$ cat src/rtl/sgn_exp_pipe_if.sv
// ---------------------------------------------------------------------------
// sgn_exp_pipe_if
//   Operand/result bus of the sign/exponent pipeline stage of the multiplier.
//
//   Parameter
//     EXP_W      exponent field width in bits
//
//   Signals
//     in_valid   operand pair valid                    (master -> slave)
//     in_ready   stage can accept the pair this cycle  (slave  -> master)
//     sa, sb     operand signs                         (master -> slave)
//     expa, expb biased operand exponents              (master -> slave)
//     mnza, mnzb operand mantissa fields non-zero      (master -> slave)
//     out_valid  result valid                          (slave  -> master)
//     out_ready  downstream accepts the result         (master -> slave)
//     out_sgn    product sign                          (slave  -> master)
//     out_exp    signed exponent result, EXP_W+2 bits  (slave  -> master)
//     out_zero / out_inf / out_nan / out_ovf / out_unf result class flags
//
//   Modports
//     master     operand producer and result consumer
//     slave      the pipeline itself
// ---------------------------------------------------------------------------
interface sgn_exp_pipe_if #(
   parameter int EXP_W = 8
);
   logic             in_valid;
   logic             in_ready;
   logic             sa;
   logic             sb;
   logic [EXP_W-1:0] expa;
   logic [EXP_W-1:0] expb;
   logic             mnza;
   logic             mnzb;

   logic             out_valid;
   logic             out_ready;
   logic             out_sgn;
   logic [EXP_W+1:0] out_exp;
   logic             out_zero;
   logic             out_inf;
   logic             out_nan;
   logic             out_ovf;
   logic             out_unf;

   modport master (
      output in_valid, sa, sb, expa, expb, mnza, mnzb, out_ready,
      input  in_ready, out_valid, out_sgn, out_exp,
             out_zero, out_inf, out_nan, out_ovf, out_unf
   );

   modport slave (
      input  in_valid, sa, sb, expa, expb, mnza, mnzb, out_ready,
      output in_ready, out_valid, out_sgn, out_exp,
             out_zero, out_inf, out_nan, out_ovf, out_unf
   );
endinterface

$ cat src/rtl/sgn_exp_pipe.sv
// ---------------------------------------------------------------------------
// sgn_exp_pipe
//   Two-stage pipelined sign / exponent stage of the approximate FP
//   multiplier. Produces the product sign, the rebiased exponent sum
//   (expa + expb - BIAS, signed, EXP_W+2 bits so it never wraps), the
//   special-operand result class and exponent overflow/underflow flags.
//
//   Parameters
//     EXP_W      exponent field width (8 for BFloat16)
//     BIAS       exponent bias, 0 <= BIAS < 2**EXP_W
//
//   Ports
//     clk        clock, rising edge
//     rst_n      asynchronous active-low reset
//     bus        sgn_exp_pipe_if.slave: valid/ready operand input,
//                valid/ready result output and result fields
//
//   Build option
//     SGN_EXP_SAT_EN  when defined, out_exp is saturated: all-ones exponent
//                     (2**EXP_W-1) for ovf/inf/nan, 0 for unf/zero.
//                     Undefined (default): out_exp always carries raw.
//
//   Pipeline
//     stage 1: sign, raw exponent, per-operand class bits
//     stage 2: resolved flags and final out_exp (the output registers)
//   Stage 2 advances when empty or out_ready; stage 1 advances when empty
//   or stage 2 advances. in_ready is therefore combinational from out_ready.
// ---------------------------------------------------------------------------
module sgn_exp_pipe #(
   parameter int EXP_W = 8,
   parameter int BIAS  = 127
) (
   input  logic           clk,
   input  logic           rst_n,
   sgn_exp_pipe_if.slave  bus
);

   localparam int RW = EXP_W + 2;

   localparam logic [RW-1:0]    BIAS_R   = RW'(BIAS);
   localparam logic [RW-1:0]    EXP_MAX  = RW'((1 << EXP_W) - 1);
   localparam logic [EXP_W-1:0] EXP_ONES = '1;

   // ------------------------------------------------------------------
   // Flow control
   // ------------------------------------------------------------------
   logic v1;
   logic v2;
   logic adv1;
   logic adv2;

   assign adv2        = !v2 || bus.out_ready;
   assign adv1        = !v1 || adv2;
   assign bus.in_ready = adv1;

   // ------------------------------------------------------------------
   // Stage 0 (combinational): raw exponent and operand classes
   // ------------------------------------------------------------------
   logic [RW-1:0] raw_c;
   logic          ones_a;
   logic          ones_b;
   logic          zero_a_c;
   logic          zero_b_c;
   logic          inf_a_c;
   logic          inf_b_c;
   logic          nan_a_c;
   logic          nan_b_c;

   // Zero-extended operands leave two spare bits, so the sum minus BIAS
   // stays representable in RW-bit two's complement for every input.
   assign raw_c    = {2'b00, bus.expa} + {2'b00, bus.expb} - BIAS_R;

   assign ones_a   = (bus.expa == EXP_ONES);
   assign ones_b   = (bus.expb == EXP_ONES);
   // Subnormals flush to zero, so the mantissa flag is irrelevant here.
   assign zero_a_c = (bus.expa == '0);
   assign zero_b_c = (bus.expb == '0);
   assign inf_a_c  = ones_a && !bus.mnza;
   assign inf_b_c  = ones_b && !bus.mnzb;
   assign nan_a_c  = ones_a &&  bus.mnza;
   assign nan_b_c  = ones_b &&  bus.mnzb;

   // ------------------------------------------------------------------
   // Stage 1 registers
   // ------------------------------------------------------------------
   logic          s1_sgn;
   logic [RW-1:0] s1_raw;
   logic          s1_zero_a;
   logic          s1_zero_b;
   logic          s1_inf_a;
   logic          s1_inf_b;
   logic          s1_nan_a;
   logic          s1_nan_b;

   always_ff @(posedge clk or negedge rst_n) begin
      if (!rst_n) begin
         v1        <= 1'b0;
         s1_sgn    <= 1'b0;
         s1_raw    <= '0;
         s1_zero_a <= 1'b0;
         s1_zero_b <= 1'b0;
         s1_inf_a  <= 1'b0;
         s1_inf_b  <= 1'b0;
         s1_nan_a  <= 1'b0;
         s1_nan_b  <= 1'b0;
      end else if (adv1) begin
         v1 <= bus.in_valid;
         if (bus.in_valid) begin
            s1_sgn    <= bus.sa ^ bus.sb;
            s1_raw    <= raw_c;
            s1_zero_a <= zero_a_c;
            s1_zero_b <= zero_b_c;
            s1_inf_a  <= inf_a_c;
            s1_inf_b  <= inf_b_c;
            s1_nan_a  <= nan_a_c;
            s1_nan_b  <= nan_b_c;
         end
      end
   end

   // ------------------------------------------------------------------
   // Stage 1 -> 2 (combinational): result class resolution
   // ------------------------------------------------------------------
   logic          nan_c;
   logic          inf_c;
   logic          zero_c;
   logic          normal_c;
   logic          ovf_c;
   logic          unf_c;
   logic [RW-1:0] exp_c;

   // inf * 0 is invalid and resolves to NaN ahead of the inf class.
   assign nan_c    = s1_nan_a || s1_nan_b
                     || (s1_inf_a && s1_zero_b) || (s1_inf_b && s1_zero_a);
   assign inf_c    = !nan_c && (s1_inf_a || s1_inf_b);
   assign zero_c   = !nan_c && !inf_c && (s1_zero_a || s1_zero_b);
   assign normal_c = !nan_c && !inf_c && !zero_c;

   // Signed compares done on the sign bit plus an unsigned magnitude test.
   assign ovf_c    = normal_c && !s1_raw[RW-1] && (s1_raw >= EXP_MAX);
   assign unf_c    = normal_c && (s1_raw[RW-1] || (s1_raw == '0));

`ifdef SGN_EXP_SAT_EN
   always_comb begin
      exp_c = s1_raw;
      if (ovf_c || inf_c || nan_c) begin
         exp_c = EXP_MAX;
      end else if (unf_c || zero_c) begin
         exp_c = '0;
      end
   end
`else
   assign exp_c = s1_raw;
`endif

   // ------------------------------------------------------------------
   // Stage 2 registers (drive the outputs directly)
   // ------------------------------------------------------------------
   logic          s2_sgn;
   logic [RW-1:0] s2_exp;
   logic          s2_zero;
   logic          s2_inf;
   logic          s2_nan;
   logic          s2_ovf;
   logic          s2_unf;

   always_ff @(posedge clk or negedge rst_n) begin
      if (!rst_n) begin
         v2      <= 1'b0;
         s2_sgn  <= 1'b0;
         s2_exp  <= '0;
         s2_zero <= 1'b0;
         s2_inf  <= 1'b0;
         s2_nan  <= 1'b0;
         s2_ovf  <= 1'b0;
         s2_unf  <= 1'b0;
      end else if (adv2) begin
         v2 <= v1;
         // Data only moves with a valid entry, so a drained output keeps
         // its last value and a stalled one is never disturbed.
         if (v1) begin
            s2_sgn  <= s1_sgn;
            s2_exp  <= exp_c;
            s2_zero <= zero_c;
            s2_inf  <= inf_c;
            s2_nan  <= nan_c;
            s2_ovf  <= ovf_c;
            s2_unf  <= unf_c;
         end
      end
   end

   assign bus.out_valid = v2;
   assign bus.out_sgn   = s2_sgn;
   assign bus.out_exp   = s2_exp;
   assign bus.out_zero  = s2_zero;
   assign bus.out_inf   = s2_inf;
   assign bus.out_nan   = s2_nan;
   assign bus.out_ovf   = s2_ovf;
   assign bus.out_unf   = s2_unf;

endmodule

$ cat src/flat_wrapper.sv
// flat-port wrapper written by rule: the top's interface ports become plain ports
module sgn_exp_pipe_flat 
#(
   parameter int EXP_W = 8,
   parameter int BIAS  = 127
)
  (clk, rst_n, bus_in_valid, bus_sa, bus_sb, bus_expa, bus_expb, bus_mnza, bus_mnzb, bus_out_ready, bus_in_ready, bus_out_valid, bus_out_sgn, bus_out_exp, bus_out_zero, bus_out_inf, bus_out_nan, bus_out_ovf, bus_out_unf);
  sgn_exp_pipe_if #(.EXP_W(EXP_W)) bus_i ();
  input  logic clk;
  input  logic rst_n;
  input wire logic [$bits(bus_i.in_valid)-1:0] bus_in_valid;
  input wire logic [$bits(bus_i.sa)-1:0] bus_sa;
  input wire logic [$bits(bus_i.sb)-1:0] bus_sb;
  input wire logic [$bits(bus_i.expa)-1:0] bus_expa;
  input wire logic [$bits(bus_i.expb)-1:0] bus_expb;
  input wire logic [$bits(bus_i.mnza)-1:0] bus_mnza;
  input wire logic [$bits(bus_i.mnzb)-1:0] bus_mnzb;
  input wire logic [$bits(bus_i.out_ready)-1:0] bus_out_ready;
  output wire logic [$bits(bus_i.in_ready)-1:0] bus_in_ready;
  output wire logic [$bits(bus_i.out_valid)-1:0] bus_out_valid;
  output wire logic [$bits(bus_i.out_sgn)-1:0] bus_out_sgn;
  output wire logic [$bits(bus_i.out_exp)-1:0] bus_out_exp;
  output wire logic [$bits(bus_i.out_zero)-1:0] bus_out_zero;
  output wire logic [$bits(bus_i.out_inf)-1:0] bus_out_inf;
  output wire logic [$bits(bus_i.out_nan)-1:0] bus_out_nan;
  output wire logic [$bits(bus_i.out_ovf)-1:0] bus_out_ovf;
  output wire logic [$bits(bus_i.out_unf)-1:0] bus_out_unf;
  assign bus_i.in_valid = bus_in_valid;
  assign bus_i.sa = bus_sa;
  assign bus_i.sb = bus_sb;
  assign bus_i.expa = bus_expa;
  assign bus_i.expb = bus_expb;
  assign bus_i.mnza = bus_mnza;
  assign bus_i.mnzb = bus_mnzb;
  assign bus_i.out_ready = bus_out_ready;
  assign bus_in_ready = bus_i.in_ready;
  assign bus_out_valid = bus_i.out_valid;
  assign bus_out_sgn = bus_i.out_sgn;
  assign bus_out_exp = bus_i.out_exp;
  assign bus_out_zero = bus_i.out_zero;
  assign bus_out_inf = bus_i.out_inf;
  assign bus_out_nan = bus_i.out_nan;
  assign bus_out_ovf = bus_i.out_ovf;
  assign bus_out_unf = bus_i.out_unf;
  sgn_exp_pipe #(.EXP_W(EXP_W), .BIAS(BIAS)) u_core (.clk(clk), .rst_n(rst_n), .bus(bus_i));
endmodule
$ cat config.mk
export PLATFORM = ihp-sg13g2
export DESIGN_NAME = sgn_exp_pipe_flat
export DESIGN_NICKNAME = d
export VERILOG_FILES = /design/src/rtl/sgn_exp_pipe_if.sv /design/src/rtl/sgn_exp_pipe.sv /design/src/flat_wrapper.sv
export SDC_FILE = /design/constraint.sdc
export NUM_CORES = 1
export LEC_CHECK = 0
export ABC_AREA = 0
export ABC_CLOCK_PERIOD_IN_PS = 2520
export BUFFER_PORTS_ARGS = -buffer_cell sg13g2_buf_2
export CELL_PAD_IN_SITES_DETAIL_PLACEMENT = 0
export CELL_PAD_IN_SITES_GLOBAL_PLACEMENT = 1
export CORE_MARGIN = 17
export CORE_UTILIZATION = 37
export CTS_BUF_LIST = sg13g2_buf_16
export DETAILED_ROUTE_END_ITERATION = 8
export GPL_ROUTABILITY_DRIVEN = 0
export GPL_TIMING_DRIVEN = 0
export PLACE_DENSITY_LB_ADDON = 0.05
export SLEW_MARGIN = 20
export SYNTH_ARGS = -nofsm -noshare
export SYNTH_HDL_FRONTEND = slang
export SYNTH_SLANG_ARGS = --single-unit
$ cat constraint.sdc
create_clock -name clk -period 2.52 [get_ports clk]
set_clock_uncertainty 0.15 [all_clocks]
set_input_delay 0.378 -clock clk [delete_from_list [all_inputs] [get_ports clk]]
set_output_delay 0.378 -clock clk [all_outputs]
set_load 0.01 [all_outputs]
==> results of run 1 <==
==> per-stage QoR <==
stage                     instance area, um^2  instances  hold WS [ns]
after global routing                     4603        294        0.1464
after detailed placement                 4168        280        0.1251
after global placement                   4052        264        0.1213
final                                    4603        294        0.1343
after floorplan                          3716        227        0.1121
after CTS                                4603        294        0.1356
==> how the worst max path moves through the flow <==
stage,start,endpoint,depth (start not counted)
5_1_grt,bus_expb[2],u_core.exp_c[8]$_DFFE_PN0P_,10
2_1_floorplan,bus_expb[2],u_core.exp_c[8]$_DFFE_PN0P_,9
3_5_place_dp,bus_expb[2],u_core.exp_c[8]$_DFFE_PN0P_,10
4_1_cts,bus_expb[2],u_core.exp_c[8]$_DFFE_PN0P_,10
3_3_place_gp,bus_expb[1],u_core.exp_c[8]$_DFFE_PN0P_,9
6_report,bus_expb[2],u_core.exp_c[8]$_DFFE_PN0P_,10
==> worst max-delay path, delay by kind of cell <==
| family | cells | cell delay [ns] |
|---|---|---|
| buffers and inverters | 2 | 0.23 |
| AO/OA/AOI/OAI | 5 | 1.02 |
| AND/OR/NAND/NOR | 3 | 0.34 |
==> kinds of logic (layout without fill, tap and decap cells) <==
family	Yosys count	count (layout)	synth area share, %
multiplexers	11	11	5.371
AO/OA/AOI/OAI	47	47	13.13
flip-flops	35	35	46.15
XOR/XNOR	21	21	8.204
AND/OR/NAND/NOR	93	93	22.02
buffers and inverters	20	87	5.127
==> routing by layer <==
layer,track usage [%],part of all wire [%],up-vias
Metal1,-,-,953
Metal2,13.77,52,786
Metal4,0,1.0,0
Metal3,10.00,47,16
Metal5,0,0,-
==> power groups by stage <==
stage,logic [W],registers (W),clock network (W)
floorplan,0.000136,0.000925,0
global placement,0.000243,0.000922,0
detailed placement,0.000251,0.000923,0
CTS,0.000251,0.000918,0.000725
global route,0.000278,0.000926,0.000748
finish,0.000247,0.000915,0.000714
==> synth_stat cells (7+ instances only) <==
cell,n
xor2_1,8
dfrbpq_1,35
nor2_1,15
inv_1,9
o21ai_1,23
xnor2_1,13
nand2_1,29
nand4_1,8
mux2_1,11
nor4_1,9
a21oi_1,7
nand2b_1,7
==> cell usage in the layout (no fill, tap or decap) <==
cell,n
a21o_1,5
a21oi_1,7
a21oi_2,2
a221oi_1,4
a22oi_1,6
and2_1,3
buf_1,21
buf_16,9
buf_2,37
buf_4,4
buf_8,2
dfrbpq_1,35
inv_1,14
mux2_1,11
nand2_1,29
nand2b_1,7
nand3_1,3
nand3b_1,4
nand4_1,8
nor2_1,15
nor2b_1,4
nor3_1,4
nor4_1,9
o21ai_1,23
or2_1,5
or3_1,1
or4_1,1
xnor2_1,13
xor2_1,8
==> area by class of cell <==
type / instances / area [um^2] / share of cell area (%)
Multi-Input combinational cell: 172 / 1811 / 39.34
Sequential cell: 35 / 1715 / 37.25
Clock inverter: 5 / 27.22 / 0.5912
Timing Repair Buffer: 53 / 451.8 / 9.815
Clock buffer: 9 / 408.2 / 8.869
Inverter: 9 / 48.99 / 1.064
Buffer: 11 / 141.5 / 3.074
==> flow_metrics.py, run 1 <==
metrics = {
    "cts": {
        "cts_made_buffers": 9,
        "clockRootBuffer": "buf_16",
        "clock_latency_ns": 0.16,
        "cts.sinks": 35,
        "clockBufferDepth": 2,
        "cts_tree": "done",
        "path_clk_slew_ns": 0.02,
        "h-tree-depth": 3,
        "cts_hold_buf": 0,
        "post_cts_resize_count": 0,
        "postCtsSetupBuffers": 0,
    },
    "pwr": {
        "power_density_nw_per_um2": 407.6,
        "finalPower_w": 0.001876,
        "ir_drop_mv": 4.677,
        "p_comb_share_pct": 13.2,
        "swShare_pct": 18.72,
        "pwr-share-clk_pct": 38.1,
        "seqPwrFrac_pct": 48.8,
        "power_switching_w": 0.0003513,
        "p_int_w": 0.001525,
        "static-leakage-power_nw": 350.5,
    },
    "critical_path": {
        "crit_type": "in2reg",
        "cp-end-kind": "flop",
        "r2r_slack_ns": 1.06,
        "crit_chain": "buf_8 -> buf_1 -> nand2_1 -> a221oi_1 -> o21ai_1 -> a221oi_1 -> a21oi_1 -> o21ai_1 -> nand2b_1 -> nand4_1",
        "crit_fanout": 8,
        "cp_slowest_cell": "a221oi_1",
        "arrival_ns": 1.98,
        "reg2reg_to": "u_core.bus.out_exp[8]$_DFFE_PN0P_",
        "reg2reg_depth": 7,
        "crit_path_start_kind": "input port",
        "cp_slowest_stage_delay_ns": 0.38,
        "r2r-start": "u_core.bus.out_valid$_DFFE_PN0P_",
        "required_ns": 2.40,
    },
    "global_routing": {
        "grt.overflow.total": 0,
        "grt_max_degree": 9,
        "grt_antenna_before_repair": 0,
        "grt_first_pass_wirelength_um": 11450,
        "grtUsageTotal_pct": 5.844,
        "grt_pass1_vias": 1931,
    },
    "routing": {
        "vias": 1755,
        "route.metal3.wl_um": 3370,
        "via_per_inst": 5.969,
        "metal4WireLength_um": 73,
        "drt_pass1_iterations": 4,
        "drc": 0,
        "first_iter_violations": 74,
        "wl_per_cell_um": 24.46,
        "antenna_left": 0,
        "wl_metal2_um": 3746,
        "routed_wirelength_um": 7190,
    },
    "logic_synthesis": {
        "yosys.area.top_type_share_pct": 46.15,
        "synthCells": 227,
        "yosys_warnings": 1,
        "synth_area_leaders": "dfrbpq_1 46%, nand2_1 5.7%, o21ai_1 5.6%, mux2_1 5.4%, xnor2_1 5.1%",
        "synth.avg_cell_area_um2": 16.37,
        "ys_seq_elements": 35,
        "synthFlopType": "dfrbpq_1",
        "synth_area_um2": 3716,
        "synth_nets": 251,
        "ys_seq_area_share_pct": 46.15,
        "ys_types": 27,
        "yosys.area.top_type": "dfrbpq_1",
    },
    "timing": {
        "drv_fanout": 0,
        "finalSetupTns_ns": 0,
        "hold_viol": 0,
        "max_slew_margin_pct": 83.55,
        "fmax_mhz": 474.8,
        "finalMaxSlewViolations": 0,
        "finalSetupViolCount": 0,
        "worst_pin_slew_ns": 0.4124,
        "fin_ws_ns": 0.4140,
        "grt_setup_unrepaired": "false",
        "fin_crit_sh_pct": 83.57,
        "fin_crit_ns": 2.106,
    },
    "finish": {
        "diodes": 0,
        "final_core_util_pct": 46.91,
        "drive_gt1_share_pct": 18.37,
        "syn2layout_area_growth_pct": 23.88,
        "fill_cells": 610,
        "fin_nets": 315,
    },
    "worst_hold_path": {
        "min_path_type": "reg2reg",
        "holdPathStages": 2,
        "worstHoldEndpoint": "u_core.bus.out_exp[9]$_DFFE_PN0P_",
        "hold_path_startpoint": "u_core.bus.out_exp[9]$_DFFE_PN0P_",
    },
    "flow_run": {
        "max_cap_violations": 0,
    },
    "place": {
        "dpl_worst_slack_ns": 0.2626,
        "dp_hpwl_um": 5801,
        "io_buffers": 37,
    },
    "floorplan": {
        "start_util_pct": 37.87,
        "io_pins": 42,
        "die_y_um": 134.2,
        "die-area_um2": 18010,
        "placementRows": 26,
        "core-area_um2": 9812,
        "die_w_um": 134.2,
        "n_tap_cell": 0,
    },
    "outcome": {
        "status": "complete, no violations",
    },
}
Power figures use the tool's default switching activity.
==> run 2: changes to the inputs <==
ABC_CLOCK_PERIOD_IN_PS = 1840   (was 2520)
clock period = 1.84 ns   (was 2.52 ns; I/O delays follow)
==> flow_metrics.py, run 2 (same netlist as run 1, synthesis figures left out) <==
metrics = {
    "timing": {
        "finalSetupViolCount": 0,
        "worst_pin_slew_ns": 0.3178,
        "fmax_mhz": 583.4,
        "fin_ws_ns": 0.1259,
        "max_slew_margin_pct": 87.32,
        "finalMaxSlewViolations": 0,
        "fin_crit_sh_pct": 93.16,
        "fin_crit_ns": 1.714,
        "grt_setup_unrepaired": "false",
        "drv_fanout": 0,
        "hold_viol": 0,
    },
    "global_routing": {
        "grt_first_pass_wirelength_um": 11460,
        "grt_pass1_vias": 1936,
        "grt_antenna_before_repair": 0,
        "grt.overflow.total": 0,
        "grt_max_degree": 9,
        "grtUsageTotal_pct": 5.844,
    },
    "critical_path": {
        "crit_fanout": 8,
        "crit_start": "bus_expb[2]",
        "reg2reg_depth": 7,
        "crit_type": "in2reg",
        "required_ns": 1.72,
        "endpoint": "u_core.exp_c[8]$_DFFE_PN0P_",
        "r2r-start": "u_core.bus.out_valid$_DFFE_PN0P_",
        "arrival_ns": 1.59,
        "cp-end-kind": "flop",
        "crit_path_start_kind": "input port",
        "reg2reg_to": "u_core.bus.out_exp[8]$_DFFE_PN0P_",
        "r2r_slack_ns": 0.38,
    },
    "cts": {
        "cts.sinks": 35,
        "h-tree-depth": 3,
        "clockBufferDepth": 2,
        "clockRootBuffer": "buf_16",
        "clock_latency_ns": 0.16,
        "cts_hold_buf": 0,
        "cts_made_buffers": 9,
        "cts_tree": "done",
        "path_clk_slew_ns": 0.02,
    },
    "routing": {
        "first_iter_violations": 68,
        "via_per_inst": 5.916,
        "wl_per_cell_um": 24.28,
        "drt_pass1_iterations": 4,
        "routed_wirelength_um": 7187,
        "vias": 1751,
        "drc": 0,
        "antenna_left": 0,
    },
    "floorplan": {
        "placementRows": 26,
        "io_pins": 42,
        "core-area_um2": 9812,
        "die_w_um": 134.2,
        "start_util_pct": 37.87,
        "die-area_um2": 18010,
        "n_tap_cell": 0,
        "die_y_um": 134.2,
    },
    "finish": {
        "layoutNonFillerInstCount": 296,
        "fin_nets": 317,
        "mostFrequentLayoutCell": "buf_2",
        "diodes": 0,
        "syn2layout_area_growth_pct": 24.41,
        "mostFrequentLayoutCells": "40 x buf_2, 35 x dfrbpq_1, 29 x nand2_1",
        "drive_gt1_share_pct": 19.26,
    },
    "pwr": {
        "power_switching_w": 0.0004815,
        "ir_drop_mv": 6.405,
        "swShare_pct": 18.72,
        "p_int_w": 0.002090,
        "power_density_nw_per_um2": 556.3,
        "pwr-share-clk_pct": 38.0,
        "seqPwrFrac_pct": 48.7,
        "p_comb_share_pct": 13.2,
        "static-leakage-power_nw": 349.7,
    },
    "place": {
        "dp_hpwl_um": 5801,
        "dp.cells": 280,
        "dpl_worst_slack_ns": -0.3154,
        "io_buffers": 37,
    },
    "outcome": {
        "status": "complete, no violations",
    },
    "flow_run": {
        "max_cap_violations": 0,
    },
    "worst_hold_path": {
        "min_path_type": "in2reg",
    },
}
run 2: cell types whose count changed in the layout (fill, tap and decap cells not counted), sizes merged:
cell  before  now
buf       73   75
run 2: cell type report:
type / count / area (um^2)
Fill cell: 609 / 5189
Multi-Input combinational cell: 172 / 1811
Sequential cell: 35 / 1715
Timing Repair Buffer: 55 / 471.7
Clock buffer: 9 / 408.2
Buffer: 11 / 141.5
Inverter: 9 / 48.99
Clock inverter: 5 / 27.22
run 2: repair_timing:
item	CTS	global route
resized for setup	0	2
setup buffers	2	0
pin swaps	1	2
setup endpoints to repair	3	3
run 2: critical path: stages:
cell	delay, ns
buf_8	0.05
buf_2	0.13
nand2_1	0.09
a221oi_1	0.22
o21ai_1	0.15
a221oi_1	0.18
a21oi_1	0.07
o21ai_1	0.19
nand2b_1	0.13
nand4_1	0.10
run 2: worst min path at each step:
stage / start / slack (ns) / to / cells past startpoint
floorplan: u_core.s1_sgn$_DFFE_PN0P_ / 0.11 / u_core.s1_sgn$_DFFE_PN0P_ / 2
global placement: u_core.s1_sgn$_DFFE_PN0P_ / 0.12 / u_core.s1_sgn$_DFFE_PN0P_ / 2
detailed placement: u_core.bus.out_nan$_DFFE_PN0P_ / 0.13 / u_core.bus.out_nan$_DFFE_PN0P_ / 2
CTS: bus_in_valid / 0.12 / u_core.v1$_DFFE_PN0P_ / 2
global route: bus_in_valid / 0.12 / u_core.v1$_DFFE_PN0P_ / 2
finish: bus_in_valid / 0.13 / u_core.v1$_DFFE_PN0P_ / 2
run 2: layer usage:
layer	global-route usage, %	vias up	wire [um]
Metal1	-	957	-
Metal2	13.80	775	3667
Metal3	9.984	19	3357
Metal4	0	0	162
Metal5	0	-	0
run 2: through the flow:
step | instance area [um^2] | TNS (ns) | utilization [%] | total power, W | hold WS, ns
2_1_floorplan | 3716 | 0 | - | 0.001452 | 0.1121
3_3_place_gp | 4052 | -0.5991 | 41.29 | 0.001596 | 0.1213
5_1_grt | 4623 | 0 | 47.12 | 0.002677 | 0.1159
6_report | 4623 | 0 | 47.12 | 0.002572 | 0.1300
4_1_cts | 4619 | 0 | 47.08 | 0.002597 | 0.1206
3_5_place_dp | 4168 | -0.8421 | 42.47 | 0.001608 | 0.1251
run 2: power by group through the flow:
stage / logic [W] / registers (W) / clock network (W)
final: 0.000341 / 0.00125 / 0.000978
after global routing: 0.000384 / 0.00127 / 0.00102
after CTS: 0.000346 / 0.00126 / 0.000993
after detailed placement: 0.000344 / 0.00126 / 0
after global placement: 0.000333 / 0.00126 / 0
after floorplan: 0.000186 / 0.00127 / 0
==> run 3: changes to the inputs <==
CELL_PAD_IN_SITES_DETAIL_PLACEMENT = 2   (was 0)
CELL_PAD_IN_SITES_GLOBAL_PLACEMENT = 2   (was 1)
CORE_UTILIZATION = 33   (was 37)
MAX_ROUTING_LAYER = Metal4   (was not set)
==> flow_metrics.py, run 3 (same netlist as run 1, synthesis figures left out) <==
metrics = {
    "finish": {
        "diodes": 0,
        "stdcell_area_um2": 4638,
        "syn2layout_area_growth_pct": 24.80,
        "fin_nets": 319,
        "fill_cells": 727,
        "mostFrequentLayoutCell": "buf_2",
        "final_core_util_pct": 43.03,
        "mostFrequentLayoutCells": "40 x buf_2, 35 x dfrbpq_1, 29 x nand2_1",
        "drive_gt1_share_pct": 19.13,
    },
    "cts": {
        "cts_hold_buf": 0,
        "cts.sinks": 35,
        "path_clk_slew_ns": 0.02,
        "cts_made_buffers": 9,
        "cts_tree": "done",
        "h-tree-depth": 3,
        "clockRootBuffer": "buf_16",
        "clock_latency_ns": 0.16,
        "clockBufferDepth": 2,
    },
    "pwr": {
        "p_comb_share_pct": 13.5,
        "pwr-share-clk_pct": 37.9,
        "ir_drop_mv": 5.509,
        "power_density_nw_per_um2": 557.5,
        "static-leakage-power_nw": 402.9,
        "swShare_pct": 19.11,
        "p_int_w": 0.002091,
        "seqPwrFrac_pct": 48.6,
        "power_switching_w": 0.0004941,
    },
    "place": {
        "place_area_um2": 4168,
        "dp_hpwl_um": 6616,
        "io_buffers": 37,
    },
    "routing": {
        "via_per_inst": 6.000,
        "routed_wirelength_um": 8125,
        "wl_per_cell_um": 27.27,
        "antenna_left": 0,
        "vias": 1788,
        "first_iter_violations": 99,
        "drc": 0,
        "drt_pass1_iterations": 4,
    },
    "critical_path": {
        "path_buf_inv": 3,
        "crit_fanout": 8,
        "reg2reg_depth": 7,
        "path_depth": 11,
        "cp-end-kind": "flop",
        "crit_type": "in2reg",
        "required_ns": 1.72,
        "cp_slowest_stage_delay_ns": 0.17,
        "r2r_slack_ns": 0.37,
        "cp_slowest_cell": "o21ai_1",
        "reg2reg_to": "u_core.s1_sgn$_DFFE_PN0P_",
        "crit_chain": "buf_8 -> buf_2 -> nand2_1 -> a221oi_1 -> buf_2 -> o21ai_1 -> a221oi_1 -> a21oi_1 -> o21ai_1 -> nand2b_1 -> nand4_1",
        "r2r-start": "u_core.bus.out_valid$_DFFE_PN0P_",
        "arrival_ns": 1.57,
        "crit_path_start_kind": "input port",
        "cpLargestDelayFamily": "compound AO/OA/AOI/OAI gates",
    },
    "global_routing": {
        "grt_max_degree": 9,
        "grt.overflow.total": 0,
        "grtUsageTotal_pct": 8.248,
        "grt_pass1_vias": 2050,
        "grt_first_pass_wirelength_um": 12970,
        "grt_antenna_before_repair": 0,
    },
    "worst_hold_path": {
        "min_path_type": "in2reg",
        "worstHoldEndpoint": "u_core.v1$_DFFE_PN0P_",
        "hold_path_startpoint": "bus_in_valid",
        "holdPathStages": 2,
    },
    "timing": {
        "hold_viol": 0,
        "drv_fanout": 0,
        "finalSetupViolCount": 0,
        "max_slew_margin_pct": 87.42,
        "fmax_mhz": 590.5,
        "finalMaxSlewViolations": 0,
        "fin_crit_ns": 1.693,
        "fin_crit_sh_pct": 92.03,
        "worst_pin_slew_ns": 0.3154,
        "grt_setup_unrepaired": "false",
    },
    "flow_run": {
        "max_cap_violations": 0,
    },
    "floorplan": {
        "die_y_um": 140.1,
        "die_w_um": 140.1,
        "io_pins": 42,
        "core-area_um2": 10780,
        "start_util_pct": 34.48,
        "placementRows": 27,
        "n_tap_cell": 0,
        "die-area_um2": 19630,
    },
    "outcome": {
        "status": "complete, no violations",
    },
}
run 3: worst max-delay path by stage:
stage	start	endpoint	slack (ns)
after floorplan	bus_expb[2]	u_core.exp_c[8]$_DFFE_PN0P_	0.22
final	bus_expb[2]	u_core.exp_c[8]$_DFFE_PN0P_	0.15
after global routing	bus_expb[2]	u_core.exp_c[8]$_DFFE_PN0P_	0.02
after CTS	bus_expb[2]	u_core.exp_c[8]$_DFFE_PN0P_	0.07
after global placement	bus_expb[0]	u_core.exp_c[8]$_DFFE_PN0P_	-0.18
after detailed placement	bus_expb[2]	u_core.exp_c[8]$_DFFE_PN0P_	-0.30
run 3: per-stage QoR:
| stage | setup slack, ns | TNS [ns] | total power [W] | instances | hold slack, ns |
|---|---|---|---|---|---|
| floorplan | 0.2210 | 0 | 0.001452 | 227 | 0.1121 |
| CTS | 0.07089 | 0 | 0.002616 | 296 | 0.1074 |
| finish | 0.1466 | 0 | 0.002585 | 298 | 0.1305 |
| global placement | -0.1815 | -0.4635 | 0.001601 | 264 | 0.1222 |
| detailed placement | -0.3011 | -0.8093 | 0.001619 | 280 | 0.1284 |
| global route | 0.01968 | 0 | 0.002691 | 298 | 0.1200 |
run 3: repair_timing:
item / in CTS / in global routing
setup buffers: 2 / 2
resized for setup: 0 / 2
pin swaps: 1 / 2
setup endpoints to repair: 3 / 2
run 3: power groups by stage:
stage	Clock [W]	Combinational, W	Sequential, W
final	0.000980	0.000350	0.00126
after global routing	0.00103	0.000392	0.00127
after CTS	0.00100	0.000356	0.00126
after detailed placement	0	0.000353	0.00127
after global placement	0	0.000337	0.00126
after floorplan	0	0.000186	0.00127
run 3: layout make-up:
| class | instances | area [um^2] | share of cell area [%] |
|---|---|---|---|
| flip-flops and latches | 35 | 1715 | 36.97 |
| inverters | 9 | 48.99 | 1.056 |
| repair buffers | 57 | 486.3 | 10.49 |
| plain buffers | 11 | 141.5 | 3.052 |
| multi-input cells | 172 | 1811 | 39.05 |
| clock buffers | 9 | 408.2 | 8.803 |
| clock inverters | 5 | 27.22 | 0.5869 |
run 3: routing by layer:
layer	wire, um	share of wire, %	global-route usage [%]	vias up
Metal5	0	0	-	-
Metal4	0	0	0	0
Metal3	3554	44	9.387	0
Metal2	4570	56	15.00	820
Metal1	-	-	-	968
